<file path="config.mk">
export PLATFORM = asap7
export DESIGN_NAME = mant_div16
export DESIGN_NICKNAME = d
export VERILOG_FILES = /design/src/rtl/mant_div16.sv
export SDC_FILE = /design/constraint.sdc
export NUM_CORES = 1
export LEC_CHECK = 0
export BUFFER_PORTS_ARGS = -buffer_cell BUFx2_ASAP7_75t_R
export CAP_MARGIN = 5
export CORE_MARGIN = 1.5
export CORE_UTILIZATION = 59
export CORNER = TC
export DETAILED_ROUTE_END_ITERATION = 8
export PLACE_DENSITY = 0.78
export SYNTH_ARGS = -nofsm -noshare
export SYNTH_HDL_FRONTEND = slang
export SYNTH_SLANG_ARGS = --single-unit
</file>
<file path="constraint.sdc">
# times in ps, capacitances in fF
create_clock -name clk -period 410 [get_ports clk]
set_clock_uncertainty 5 [all_clocks]
set_input_delay 41 -clock clk [delete_from_list [all_inputs] [get_ports clk]]
set_output_delay 41 -clock clk [all_outputs]
set_load 2 [all_outputs]
</file>
<file path="src/rtl/mant_div16.sv">
// Sequential restoring divider: one quotient bit per clock behind a start/busy/done handshake.
// Define MANT_DIV_STICKY_EN to add the registered sticky (|rem) output.
module mant_div16 #(
  parameter int unsigned WIDTH = 16
) (
  input  logic             clk,
  input  logic             rst_n,
  input  logic             start,
  input  logic [WIDTH-1:0] a,
  input  logic [WIDTH-1:0] b,
  output logic [WIDTH-1:0] quo,
  output logic [WIDTH-1:0] rem,
  output logic             busy,
  output logic             done,
  output logic             div_by_zero
`ifdef MANT_DIV_STICKY_EN
  ,
  output logic             sticky
`endif
);

  localparam int unsigned CW = $clog2(WIDTH + 1);

  typedef enum logic [1:0] {
    S_IDLE,
    S_CALC,
    S_DONE
  } state_t;

  state_t           state_q, state_d;
  logic [CW-1:0]    count_q, count_d;
  logic [WIDTH-1:0] r_q, r_d;
  logic [WIDTH-1:0] q_q, q_d;
  logic [WIDTH-1:0] b_q, b_d;
  logic [WIDTH-1:0] quo_q, quo_d;
  logic [WIDTH-1:0] rem_q, rem_d;
  logic             dbz_q, dbz_d;
  logic [WIDTH:0]   trial;

  always_comb begin
    state_d = state_q;
    count_d = count_q;
    r_d     = r_q;
    q_d     = q_q;
    b_d     = b_q;
    quo_d   = quo_q;
    rem_d   = rem_q;
    dbz_d   = dbz_q;
    // Partial remainder shifted left with the next dividend bit; WIDTH+1 bits keeps the MSB.
    trial   = {r_q, q_q[WIDTH-1]};
    unique case (state_q)
      S_IDLE, S_DONE: begin
        state_d = S_IDLE;
        if (start) begin
          b_d   = b;
          q_d   = a;
          r_d   = '0;
          dbz_d = 1'b0;
          if (b == '0) begin
            state_d = S_DONE;
            count_d = '0;
            quo_d   = '1;
            rem_d   = a;
            dbz_d   = 1'b1;
          end else begin
            state_d = S_CALC;
            count_d = CW'(WIDTH);
          end
        end
      end
      S_CALC: begin
        if (trial >= {1'b0, b_q}) begin
          r_d = WIDTH'(trial - {1'b0, b_q});
          q_d = {q_q[WIDTH-2:0], 1'b1};
        end else begin
          r_d = trial[WIDTH-1:0];
          q_d = {q_q[WIDTH-2:0], 1'b0};
        end
        count_d = count_q - CW'(1);
        if (count_q == CW'(1)) begin
          state_d = S_DONE;
          quo_d   = q_d;
          rem_d   = r_d;
        end
      end
      default: state_d = S_IDLE;
    endcase
  end

  always_ff @(posedge clk) begin
    if (!rst_n) begin
      state_q <= S_IDLE;
      count_q <= '0;
      r_q     <= '0;
      q_q     <= '0;
      b_q     <= '0;
      quo_q   <= '0;
      rem_q   <= '0;
      dbz_q   <= 1'b0;
    end else begin
      state_q <= state_d;
      count_q <= count_d;
      r_q     <= r_d;
      q_q     <= q_d;
      b_q     <= b_d;
      quo_q   <= quo_d;
      rem_q   <= rem_d;
      dbz_q   <= dbz_d;
    end
  end

`ifdef MANT_DIV_STICKY_EN
  logic sticky_q;

  // rem_d holds a on divide by zero, so |rem_d also covers the |a case.
  always_ff @(posedge clk) begin
    if (!rst_n) sticky_q <= 1'b0;
    else        sticky_q <= |rem_d;
  end

  assign sticky = sticky_q;
`endif

  assign quo         = quo_q;
  assign rem         = rem_q;
  assign div_by_zero = dbz_q;
  assign busy        = (state_q == S_CALC);
  assign done        = (state_q == S_DONE);

endmodule

</file>
After elaboration in Yosys (flattened, before gate mapping)
Index checks and enable logic that the tools add are counted.
- bits in registers: 88
- input port bits: 35
- bits in read-only memories: 0
- memories kept: 0
- latch bits: 0
- memory bits (writable): 0
- shifts and indexed selects: 0
- muxes and demuxes: 22
- reductions and logical operators: 7
- magnitude comparators: 1
- equal/unequal tests: 6
- div/mod/pow operators: 0
- bitwise logic cells: 0
- add/subtract/negate cells: 2
- multipliers: 0
- operators by type and width (operator ; count):
    16-bit two-way mux ; 9
    16-bit one-hot mux with 2 select lines ; 4
    17-bit by 16-bit >= comparator with 1-bit output ; 1
    16-bit zero test ; 1
    16-bit subtractor ; 1
    5-bit two-way mux ; 2
    5-bit one-hot mux with 2 select lines ; 1
    2-bit two-way mux ; 3
    5-bit by 1-bit == test with 1-bit output (second input constant) ; 1
    5-bit by 1-bit subtractor with 5-bit output (second input constant) ; 1
    2-bit inequality test (second input constant) ; 2
    2-bit one-hot mux with 2 select lines ; 1
    2-bit AND reduction ; 2
    4-bit AND reduction ; 1
    2-bit by 1-bit == test with 1-bit output (second input constant) ; 1
    2-bit == test (second input constant) ; 1
    2-bit zero test ; 1
    1-bit two-way mux ; 2
    2-bit by 1-bit inequality test with 1-bit output (second input constant) ; 1
    2-bit nonzero test ; 1
    2-bit OR reduction ; 1

Longest topological paths before layout
Gate-level depths: netlist of the first run.
- depth after elaboration: 4
- mapped depth: 11
- depth with buffers taken out: 11

Least setup slack after synthesis of the first run
No wires, ideal clock.
- kind: register to register
- start: register r_q[4]
- end: register rem_q[12] (netlist: rem[12])
- library setup time: 20.1 ps
- slack: 40.7 ps
- stages on the path, launching flop included: 10
- arrival: 344.2 ps
- cell sequence: DFFHQNx1 -> XNOR2x1 -> AND2x2 -> AO32x1 -> OA211x2 -> OA211x2 -> BUFx6f -> OR3x2 -> OAI22x1 -> OA211x2
- word-level cells in the longest chain between the ends: 4
- ends and longest elaborated chain (what ; line ; RTL):
    start: declaration ; 32 ; logic [WIDTH-1:0] r_q, r_d;
    start signal: assignment ; 103 ; r_q <= r_d;
    16-bit subtractor / 17-bit by 16-bit >= comparator with 1-bit output (equally long branches) ; 73, 72 ;
    16-bit two-way mux (*) ; 72 ; if (trial >= {1'b0, b_q}) begin
    16-bit two-way mux (*) ; 80 ; if (count_q == CW'(1)) begin
    16-bit one-hot mux with 2 select lines (*) ; 51 ; unique case (state_q)
    end signal: assignment ; 107 ; rem_q <= rem_d;
    end: declaration ; 36 ; logic [WIDTH-1:0] rem_q, rem_d;
Every way passes the cells marked *; elsewhere a longest branch is shown, timed or not. The select of a mux whose other input is x is not followed.
A chain may end at the register's enable or synchronous reset.

Worst setup path in the final report of the first run
- start: register r_q[4]
- end: register rem_q[0] (netlist: rem[0])
- word-level cells in the longest chain between the ends: 4
- ends and longest elaborated chain (what ; line):
    17-bit by 16-bit >= comparator with 1-bit output ; 72
    16-bit two-way mux ; 72
    16-bit two-way mux ; 80
    16-bit one-hot mux with 2 select lines ; 51
No other way between the ends. The select of a mux whose other input is x is not followed.

==> impl_metrics.toml, run 1 <==
[floorplanning]
rows = 41
io_pins = 70
fp.dieW_um = 14.41
floorplan.die.height_um = 14.41
initial_core_util_pct = 61.14
die_area_um2 = 207.5
core-area_um2 = 125.5

[sta]
max-slew-margin-rel_pct = 50.31
fmax_ghz = 2.582
setup_repair_after_global_routing_missed_its_margin = "false"
final.hold.worst_slack_ps = 7.996
total_setup_violations_reported_at_the_end_of_the_flow = 0
finalCriticalPeriod_ps = 387.3
worstMarginPinSlew_ps = 159.0
timing.final.crit_share_pct = 94.46
drv_slew = 0
timing_hold_violations_final = 0
fin_setup_tns_ps = 0

[clock_tree]
clock_sinks = 88
numCtsBuffers = 9
cts_resized = 0
worstSkewPairLatency_ps = 67
cts-hold-fix-buffers = 4
clk_pin_slew_worst_paths_ps = 27
postCtsSetupRepairBufs = 0
cts_tree = "done"
cts-root-to-sink-buffers = 2
cts.root.buffer_cell = "BUFx4"
ctsHtreeMaxLevel = 3

[global_routing]
m3_usage_pct = 17.94
grt_util_m2_pct = 21.56
grt_first_pass_wirelength_um = 2500
largest_net_degree_at_the_start_of_global_routing = 59
grt_overflow = 0
grt_busiest_layer = "M2"
vias_in_the_first_global_route = 5149
grtUsageTotal_pct = 9.089
grt.m4_usage_pct = 2.037

[logic_synthesis]
synth_fp_nets = 645
syn_inst = 609
netlist_area_pre_place_um2 = 76.75
yosysWarningCount = 1
ys_ff_latch = 88
synthArstFlopShare_pct = 0
synth-main-ff-cell = "DFFHQNx1"
synth_seq_area_share_pct = 33.43
average_cell_area_after_synthesis_um2 = 0.1260
synth_cell_type_count = 41

[finish]
number_of_nets_in_the_layout = 707
fillCellCount = 680
antennaDiodeCount = 0
fin_area_um2 = 84.18
layout_commonest_cell = "DFFHQNx1"
drive_above_1_share_pct = 42.60
syn_to_final_growth_pct = 9.689
most-common-layout-cells = "DFFHQNx1 (88), OA211x2 (81), BUFx2 (80), NAND2x1 (70), INVx1 (64)"

[critical_path]
most_common_cell_type_on_the_critical_path = "OA211x2"
timing.critical_path.fanout_max = 14
crit_type = "flip-flop to flip-flop"
cpMaxStageDelayCell = "DFFHQNx1"
critical-path-max-stage-delay_ps = 79
worstPathCellList = "INVx2 -> AO22x1 -> AO32x1 -> OA211x2 -> OA211x2 -> NOR2x1 -> BUFx3 -> AND5x1 -> OR3x1"
startpoint_type = "flip-flop"
worst_setup_path_end_kind = "flip-flop"
cp_data_arrival_time_ps = 437
critPathRequiredTime_ps = 459

[placement]
portBuffers = 69
post_dp_area_um2 = 82.00
dpl.hpwl_um = 1147
gp_routability_congestion = 0.5577

[pwr]
p_leak_uw = 0.07280
power_switching_share_pct = 34.48
power.share.combinational_pct = 38.3
switch_pwr_uw = 254.4
power.ir.vdd_worst_mv = 2.773
p_seq_share_pct = 42.1
pwr-share-clk_pct = 19.5
finalPower_uw = 737.9
power.internal_uw = 483.4
powerDensity_nw_per_um2 = 8765

[hold_path]
hold_class = "primary input to flip-flop"

[routing]
routed_length_on_m4_um = 134
drt-m2-wl_um = 645
antenna_left = 0
wl_m3_um = 773
post_drt_via_cell_ratio = 7.606
wirelength_um = 1594
route.vias.total = 5765
drc = 0
iter_0_drt_violations = 187
drt_pre_antenna_iters = 4
detail_route.wl_per_cell_um = 2.103

[job]
drv.max_cap_violation_count = 0

[status]
status = "completed"
[logic make-up after synthesis]
group / Yosys count / synth area share (%)
adder cells (fa/ha/maj): 4 / 0.7789
AND/OR/NAND/NOR: 176 / 20.61
buffers and inverters: 110 / 8.606
XOR/XNOR: 33 / 6.934
flip-flops: 88 / 33.43
AO/OA/AOI/OAI: 198 / 29.64
[registers in the layout, summed over array words and instances, names as in the netlist]
| register | cells |
|---|---|
| b_q | 16 |
| rem | 16 |
| div_by_zero | 1 |
| r_q | 16 |
| count_q | 5 |
| q_q | 16 |
| state_q | 2 |
| quo | 16 |
[stage by stage]
step                cells  setup WS, ps  utilization (%)
finish                758         22.73            67.06
global route          758         12.84            67.06
CTS                   753         25.69            66.77
detailed placement    733         27.34            65.32
global placement      733         31.14            65.32
floorplan             609         40.68                -
[cell type report]
class / count / area [um^2] / share of cell area (%)
Multi-Input combinational cell: 411 / 44.50 / 52.86
Sequential cell: 88 / 25.66 / 30.48
Clock buffer: 12 / 1.181 / 1.403
Clock inverter: 4 / 0.3499 / 0.4157
Timing Repair Buffer: 91 / 6.940 / 8.244
Tap cell: 82 / 2.391 / 2.840
Inverter: 70 / 3.164 / 3.758
[metal layers]
metal  vias to the layer above  share of wire, %
M7                           -                 0
M6                           0                 0
M5                           0               2.6
M4                          45               8.4
M3                         353                48
M2                        3121                40
M1                        2246                 -
[path summary, 6_finish.rpt]
path	start	to	slack [ps]	depth (start not counted)
worst max register to register	r_q[4]	rem[0]	23	9
worst max-delay path	r_q[4]	rem[0]	23	9
worst min-delay path	a[7]	rem[7]	8	4
worst min register to register	rem[6]	rem[6]	70	2
[power by group through the flow]
| stage | Clock (uW) | Combinational (uW) | Sequential (uW) |
|---|---|---|---|
| after floorplan | 0 | 246 | 318 |
| final | 144 | 283 | 311 |
| after global placement | 0 | 276 | 321 |
| after detailed placement | 0 | 279 | 321 |
| after CTS | 145 | 280 | 311 |
| after global routing | 153 | 294 | 313 |
[Yosys cell counts (2+ instances only)]
cell      number  area [um^2]
MAJx2          3       0.3937
XNOR2x1        2       0.3499
NOR2x1        19        1.662
AOI21x1       15        1.750
BUFx4f         3       0.3499
XNOR2x2       22        3.528
OR3x1         17        1.487
INVx2          5       0.2916
XOR2x2         9        1.443
NAND2x1       70        6.124
OR3x2          2       0.2041
AO221x1        2       0.2916
AOI211x1       3       0.5249
DFFHQNx1      88        25.66
AO31x2         2       0.4666
AND3x1        17        1.487
AND5x1         3       0.3499
BUFx2         26        1.895
BUFx3          7       0.6124
AO22x1         9        1.181
BUFx6f         4       0.5832
OAI22x1        3       0.4374
INVx1         64        2.799
OR2x2         13        1.137
OA21x2        16        1.633
AO21x1        43        3.762
AO32x1        14        1.633
AND4x1         5       0.5103
OR4x1          5       0.5103
AND2x2        22        1.925
AO211x2        2       0.4666
OA211x2       81        9.448
OAI21x1        5       0.5832
[critical path: cells and delay by family (launching register included)]
kind,cells,cell delay (ps)
compound gates,4,159
buf+inv,2,51
flops,1,79
simple gates,3,82
(Power assumes the default switching activity.)
==> run 2, diff against run 1 <==
Settings changed: CORE_UTILIZATION 59 to 55, MAX_ROUTING_LAYER set to M5, PLACE_DENSITY 0.78 to 0.73.
==> impl_metrics.toml, run 2 (same netlist as run 1, synthesis figures left out) <==
[routing]
post_drt_via_cell_ratio = 7.425
wl_m3_um = 756
detail_route.wl_per_cell_um = 2.078
drt_pre_antenna_iters = 4
antenna_left = 0
drt-m2-wl_um = 638
routed_length_on_m4_um = 141
route.vias.total = 5695
iter_0_drt_violations = 151
drc = 0
wirelength_um = 1594

[sta]
worstMarginPinSlew_ps = 154.8
total_setup_violations_reported_at_the_end_of_the_flow = 0
timing.final.crit_share_pct = 95.68
fin_setup_tns_ps = 0
finalCriticalPeriod_ps = 392.3
max-slew-margin-rel_pct = 51.61
drv_slew = 0
fmax_ghz = 2.549
timing_hold_violations_final = 0
setup_repair_after_global_routing_missed_its_margin = "false"
final.hold.worst_slack_ps = 7.030

[clock_tree]
clk_pin_slew_worst_paths_ps = 28
clock_sinks = 88
cts_tree = "done"
numCtsBuffers = 9
cts-root-to-sink-buffers = 2
cts.root.buffer_cell = "BUFx4"
cts_resized = 0
worstSkewPairLatency_ps = 66
ctsHtreeMaxLevel = 3

[finish]
antennaDiodeCount = 0
fillCellCount = 725
layout.cells.non_filler = 767
number_of_nets_in_the_layout = 712
ff_latch_area_um2 = 25.66
syn_to_final_growth_pct = 11.61
most-common-layout-cells = "DFFHQNx1 (88), OA211x2 (81), BUFx2 (80), NAND2x1 (70), INVx1 (64)"
multiInputGateArea_um2 = 44.50
drive_above_1_share_pct = 43.02
layout_commonest_cell = "DFFHQNx1"

[critical_path]
worstPathCellList = "XNOR2x1 -> AND2x2 -> AO32x1 -> OA211x2 -> OA211x2 -> BUFx3 -> OR2x2 -> OR3x1 -> OA211x2"
critPathRequiredTime_ps = 467
worst_setup_path_end_kind = "flip-flop"
most_common_cell_type_on_the_critical_path = "OA211x2"
critical-path-max-stage-delay_ps = 77
worst_path_dominant_cell_family = "compound AO/OA/AOI/OAI gates"
cp_data_arrival_time_ps = 450
path_buf_inv = 1
timing.critical_path.fanout_max = 13
startpoint_type = "flip-flop"
crit_type = "flip-flop to flip-flop"
cpMaxStageDelayCell = "DFFHQNx1"

[placement]
dpl.hpwl_um = 1169
gp_routability_congestion = 0.5991
portBuffers = 69
dp.cells = 742

[floorplanning]
rows = 43
io_pins = 70
initial_core_util_pct = 56.16
fp.dieW_um = 14.81
floorplan.die.height_um = 14.81
die_area_um2 = 219.4
core-area_um2 = 136.7

[global_routing]
grt_overflow = 0
grtUsageTotal_pct = 11.55
vias_in_the_first_global_route = 5201
grt_first_pass_wirelength_um = 2505
largest_net_degree_at_the_start_of_global_routing = 62

[hold_path]
hold_class = "primary input to flip-flop"

[pwr]
powerDensity_nw_per_um2 = 9330
p_leak_uw = 0.07534
power.ir.vdd_worst_mv = 4.383

[job]
drv.max_cap_violation_count = 0

[status]
status = "completed"
run 2: cell count changes in the layout (fill, tap and decap cells not counted):
| cell | delta |
|---|---|
| INVx3 | -2 |
| BUFx10 | +2 |
| INVx5 | -1 |
| BUFx24 | +2 |
| BUFx3 | +5 |
| BUFx4f | -1 |
run 2: final timing paths:
kind | startpoint | slack [ps] | to | cells past startpoint
max | b_q[5] | 18 | r_q[14] | 9
max reg2reg | b_q[5] | 18 | r_q[14] | 9
min | a[8] | 7 | rem[8] | 4
min reg2reg | div_by_zero | 71 | div_by_zero | 2
run 2: worst reg2reg max path, stage delays in order (launching register included):
cell and delay, ps:
DFFHQNx1 77, XNOR2x1 33, AND2x2 24, AO32x1 33
OA211x2 40, OA211x2 36, BUFx3 30, OR2x2 43
OR3x1 34, OA211x2 36
run 2: area by class of cell:
cell class	count	share of cell area, %
multi-input combinational	411	51.95
clock inverter	1	0.1191
tap	86	2.928
sequential	88	29.96
clock buffer	15	2.740
inverter	70	3.694
timing repair buffer	96	8.613
run 2: what timing repair did:
action                    CTS  global route
hold buffers                7             2
setup buffers               0             0
hold endpoints to repair    7             2
run 2: routing by layer:
metal  vias to the layer above  global-route usage [%]  share of wire [%]
M6                           0                       -                  0
M2                        3075                   20.60                 40
M5                           0                   2.944                3.6
M4                          50                   1.976                8.8
M7                           -                       -                  0
M1                        2255                       -                  -
M3                         315                   17.66                 47
run 2: through the flow:
stage               total power (uW)  area (um^2)  setup slack [ps]  util (%)
global route                   822.3        85.66             6.157     62.67
floorplan                      563.7        76.75             40.68         -
detailed placement             601.9        82.55             24.88     60.40
global placement               599.2        82.55             30.19     60.40
finish                         799.2        85.66             17.73     62.67
CTS                            799.0        85.51             20.14     62.57
run 2: power by group:
part           internal (uW)  total, uW  switching, uW
Combinational            144        284            141
Clock                    115        205           90.4
Sequential               287        310           22.9
==> run 3, diff against run 2 <==
Clock period 410 ps to 370 ps, I/O delays scaled along.
==> impl_metrics.toml, run 3 (same netlist as run 1, synthesis figures left out) <==
[status]
status = "complete, but fails checks"
violations = "setup timing"

[routing]
post_drt_via_cell_ratio = 7.359
wirelength_um = 1643
drt_pre_antenna_iters = 4
detail_route.wl_per_cell_um = 2.082
route.vias.total = 5806
iter_0_drt_violations = 165
drc = 0
antenna_left = 0

[sta]
worstMarginPinSlew_ps = 134.2
max-slew-margin-rel_pct = 58.06
setup_repair_after_global_routing_missed_its_margin = "true"
timing.final.crit_share_pct = 100.7
drv_slew = 0
total_setup_violations_reported_at_the_end_of_the_flow = 8
fmax_ghz = 2.685
fin_ws_ps = -2.504
finalCriticalPeriod_ps = 372.5
timing_hold_violations_final = 0

[critical_path]
reg2reg_setup_slack_ps = -3
critPathRequiredTime_ps = 428
cp_data_arrival_time_ps = 430
ff_to_ff_end = "rem[5]"
timing.critical_path.fanout_max = 8
path_buf_inv = 1
most_common_cell_type_on_the_critical_path = "OA211x2"
cpMaxStageDelayCell = "DFFHQNx1"
crit_type = "flip-flop to flip-flop"
worst_path_dominant_cell_family = "compound AO/OA/AOI/OAI gates"
worstPathCellList = "XNOR2x1 -> AND2x2 -> AO32x1 -> OA211x2 -> OA211x2 -> BUFx6f -> OA211x2 -> AO21x1 -> OA211x2"
critical-path-max-stage-delay_ps = 73
startpoint_type = "flip-flop"
reg2regPathDepth = 9
critical_path.reg2reg.startpoint = "r_q[5]"
worst_setup_path_end_kind = "flip-flop"

[floorplanning]
rows = 43
initial_core_util_pct = 56.16
fp.dieW_um = 14.81
core-area_um2 = 136.7
die_area_um2 = 219.4
io_pins = 70
floorplan.die.height_um = 14.81

[clock_tree]
clock_sinks = 88
cts-root-to-sink-buffers = 2
worstSkewPairLatency_ps = 66
ctsHtreeMaxLevel = 3
numCtsBuffers = 9
clk_pin_slew_worst_paths_ps = 27
cts_tree = "done"
cts.root.buffer_cell = "BUFx4"

[pwr]
p_seq_share_pct = 40.3
power.ir.vdd_worst_mv = 3.537
powerDensity_nw_per_um2 = 9749
power_switching_share_pct = 33.84
pwr-share-clk_pct = 20.4
switch_pwr_uw = 287.5
p_leak_uw = 0.07791
power.share.combinational_pct = 39.3
power.internal_uw = 562.0

[placement]
place_ws_ps = -0.1514
gp_routability_congestion = 0.6188
dpl.hpwl_um = 1223
portBuffers = 69

[finish]
fillCellCount = 726
layout_commonest_cell = "DFFHQNx1"
antennaDiodeCount = 0
drive_above_1_share_pct = 45.09
finished_core_util_pct = 63.76
most-common-layout-cells = "DFFHQNx1 (87), OA211x2 (81), BUFx2 (80), NAND2x1 (70), INVx1 (63)"
number_of_nets_in_the_layout = 734
syn_to_final_growth_pct = 13.55

[hold_path]
worst_hold_path.num_cells = 4
worst_hold_startpoint = "a[8]"
endpoint_with_the_worst_hold_slack = "rem[8]"
hold_class = "primary input to flip-flop"

[global_routing]
grtUsageTotal_pct = 12.15
grt_first_pass_wirelength_um = 2624
grt_overflow = 0
largest_net_degree_at_the_start_of_global_routing = 59
vias_in_the_first_global_route = 5319

[job]
drv.max_cap_violation_count = 0
## run 3: cell count changes in the layout (fill, tap and decap cells not counted), sizes merged
cell	previous run	this run
INV	71	73
BUF	111	131
## run 3: what timing repair did
action / in CTS / in global routing
endpoints found under the hold margin: 9 / 1
setup buffers: 4 / 1
gates resized for setup: 3 / 4
pin swaps: 2 / 17
hold buffers: 9 / 1
setup endpoints to repair: 12 / 14
## run 3: worst reg2reg max path: cells and delay by family (launching register included)
family / cells / stage delay (ps)
and+or+nand+nor: 1 / 24
buffers and inverters: 1 / 26
DFF: 1 / 73
xor gates and xnor gates: 1 / 34
AOI/OAI and AO/OA: 6 / 208
## run 3: power groups by stage
stage | combinational [uW] | clock [uW] | sequential [uW]
5_1_grt | 347 | 183 | 344
3_3_place_gp | 321 | 0 | 354
4_1_cts | 328 | 175 | 343
3_5_place_dp | 323 | 0 | 355
6_report | 334 | 173 | 342
2_1_floorplan | 272 | 0 | 353
## run 3: worst max path at each step
stage	end	slack, ps	startpoint	cells after the start
after floorplan	rem[12]	0.7	r_q[4]	9
after global placement	r_q[5]	8	r_q[4]	9
after detailed placement	rem[11]	-0.2	r_q[5]	9
after CTS	r_q[5]	1	r_q[4]	9
after global routing	rem[5]	-7	r_q[5]	9
final	rem[5]	-3	r_q[5]	9
## run 3: area by class of cell
cell class | instances | area, um^2 | share of cell area [%]
multi-input combinational | 411 | 44.50 | 51.06
sequential | 88 | 25.68 | 29.46
timing repair buffer | 118 | 9.579 | 10.99
inverter | 70 | 3.178 | 3.647
tap | 86 | 2.508 | 2.878
clock buffer | 13 | 1.429 | 1.640
clock inverter | 3 | 0.2770 | 0.3179
## run 3: layer usage
layer  up-vias  wire length, um  global-route usage [%]
M7           -                0                       -
M6           0                0                       -
M5           0               58                   3.248
M4          44              131                   1.866
M3         331              766                   18.30
M2        3133              686                   22.05
M1        2298                -                       -
## run 3: through the flow
step / instance area (um^2) / TNS [ps] / cells / total power, uW / hold WS (ps)
final: 87.14 / -11.04 / 789 / 849.6 / 3.547
after global routing: 87.14 / -65.91 / 789 / 874.5 / 0.08891
after CTS: 86.88 / 0 / 787 / 845.8 / 1.565
after detailed placement: 84.13 / -0.1514 / 758 / 677.9 / 69.24
after global placement: 84.13 / 0 / 758 / 674.7 / 69.14
after floorplan: 76.75 / 0 / 609 / 624.6 / 51.40
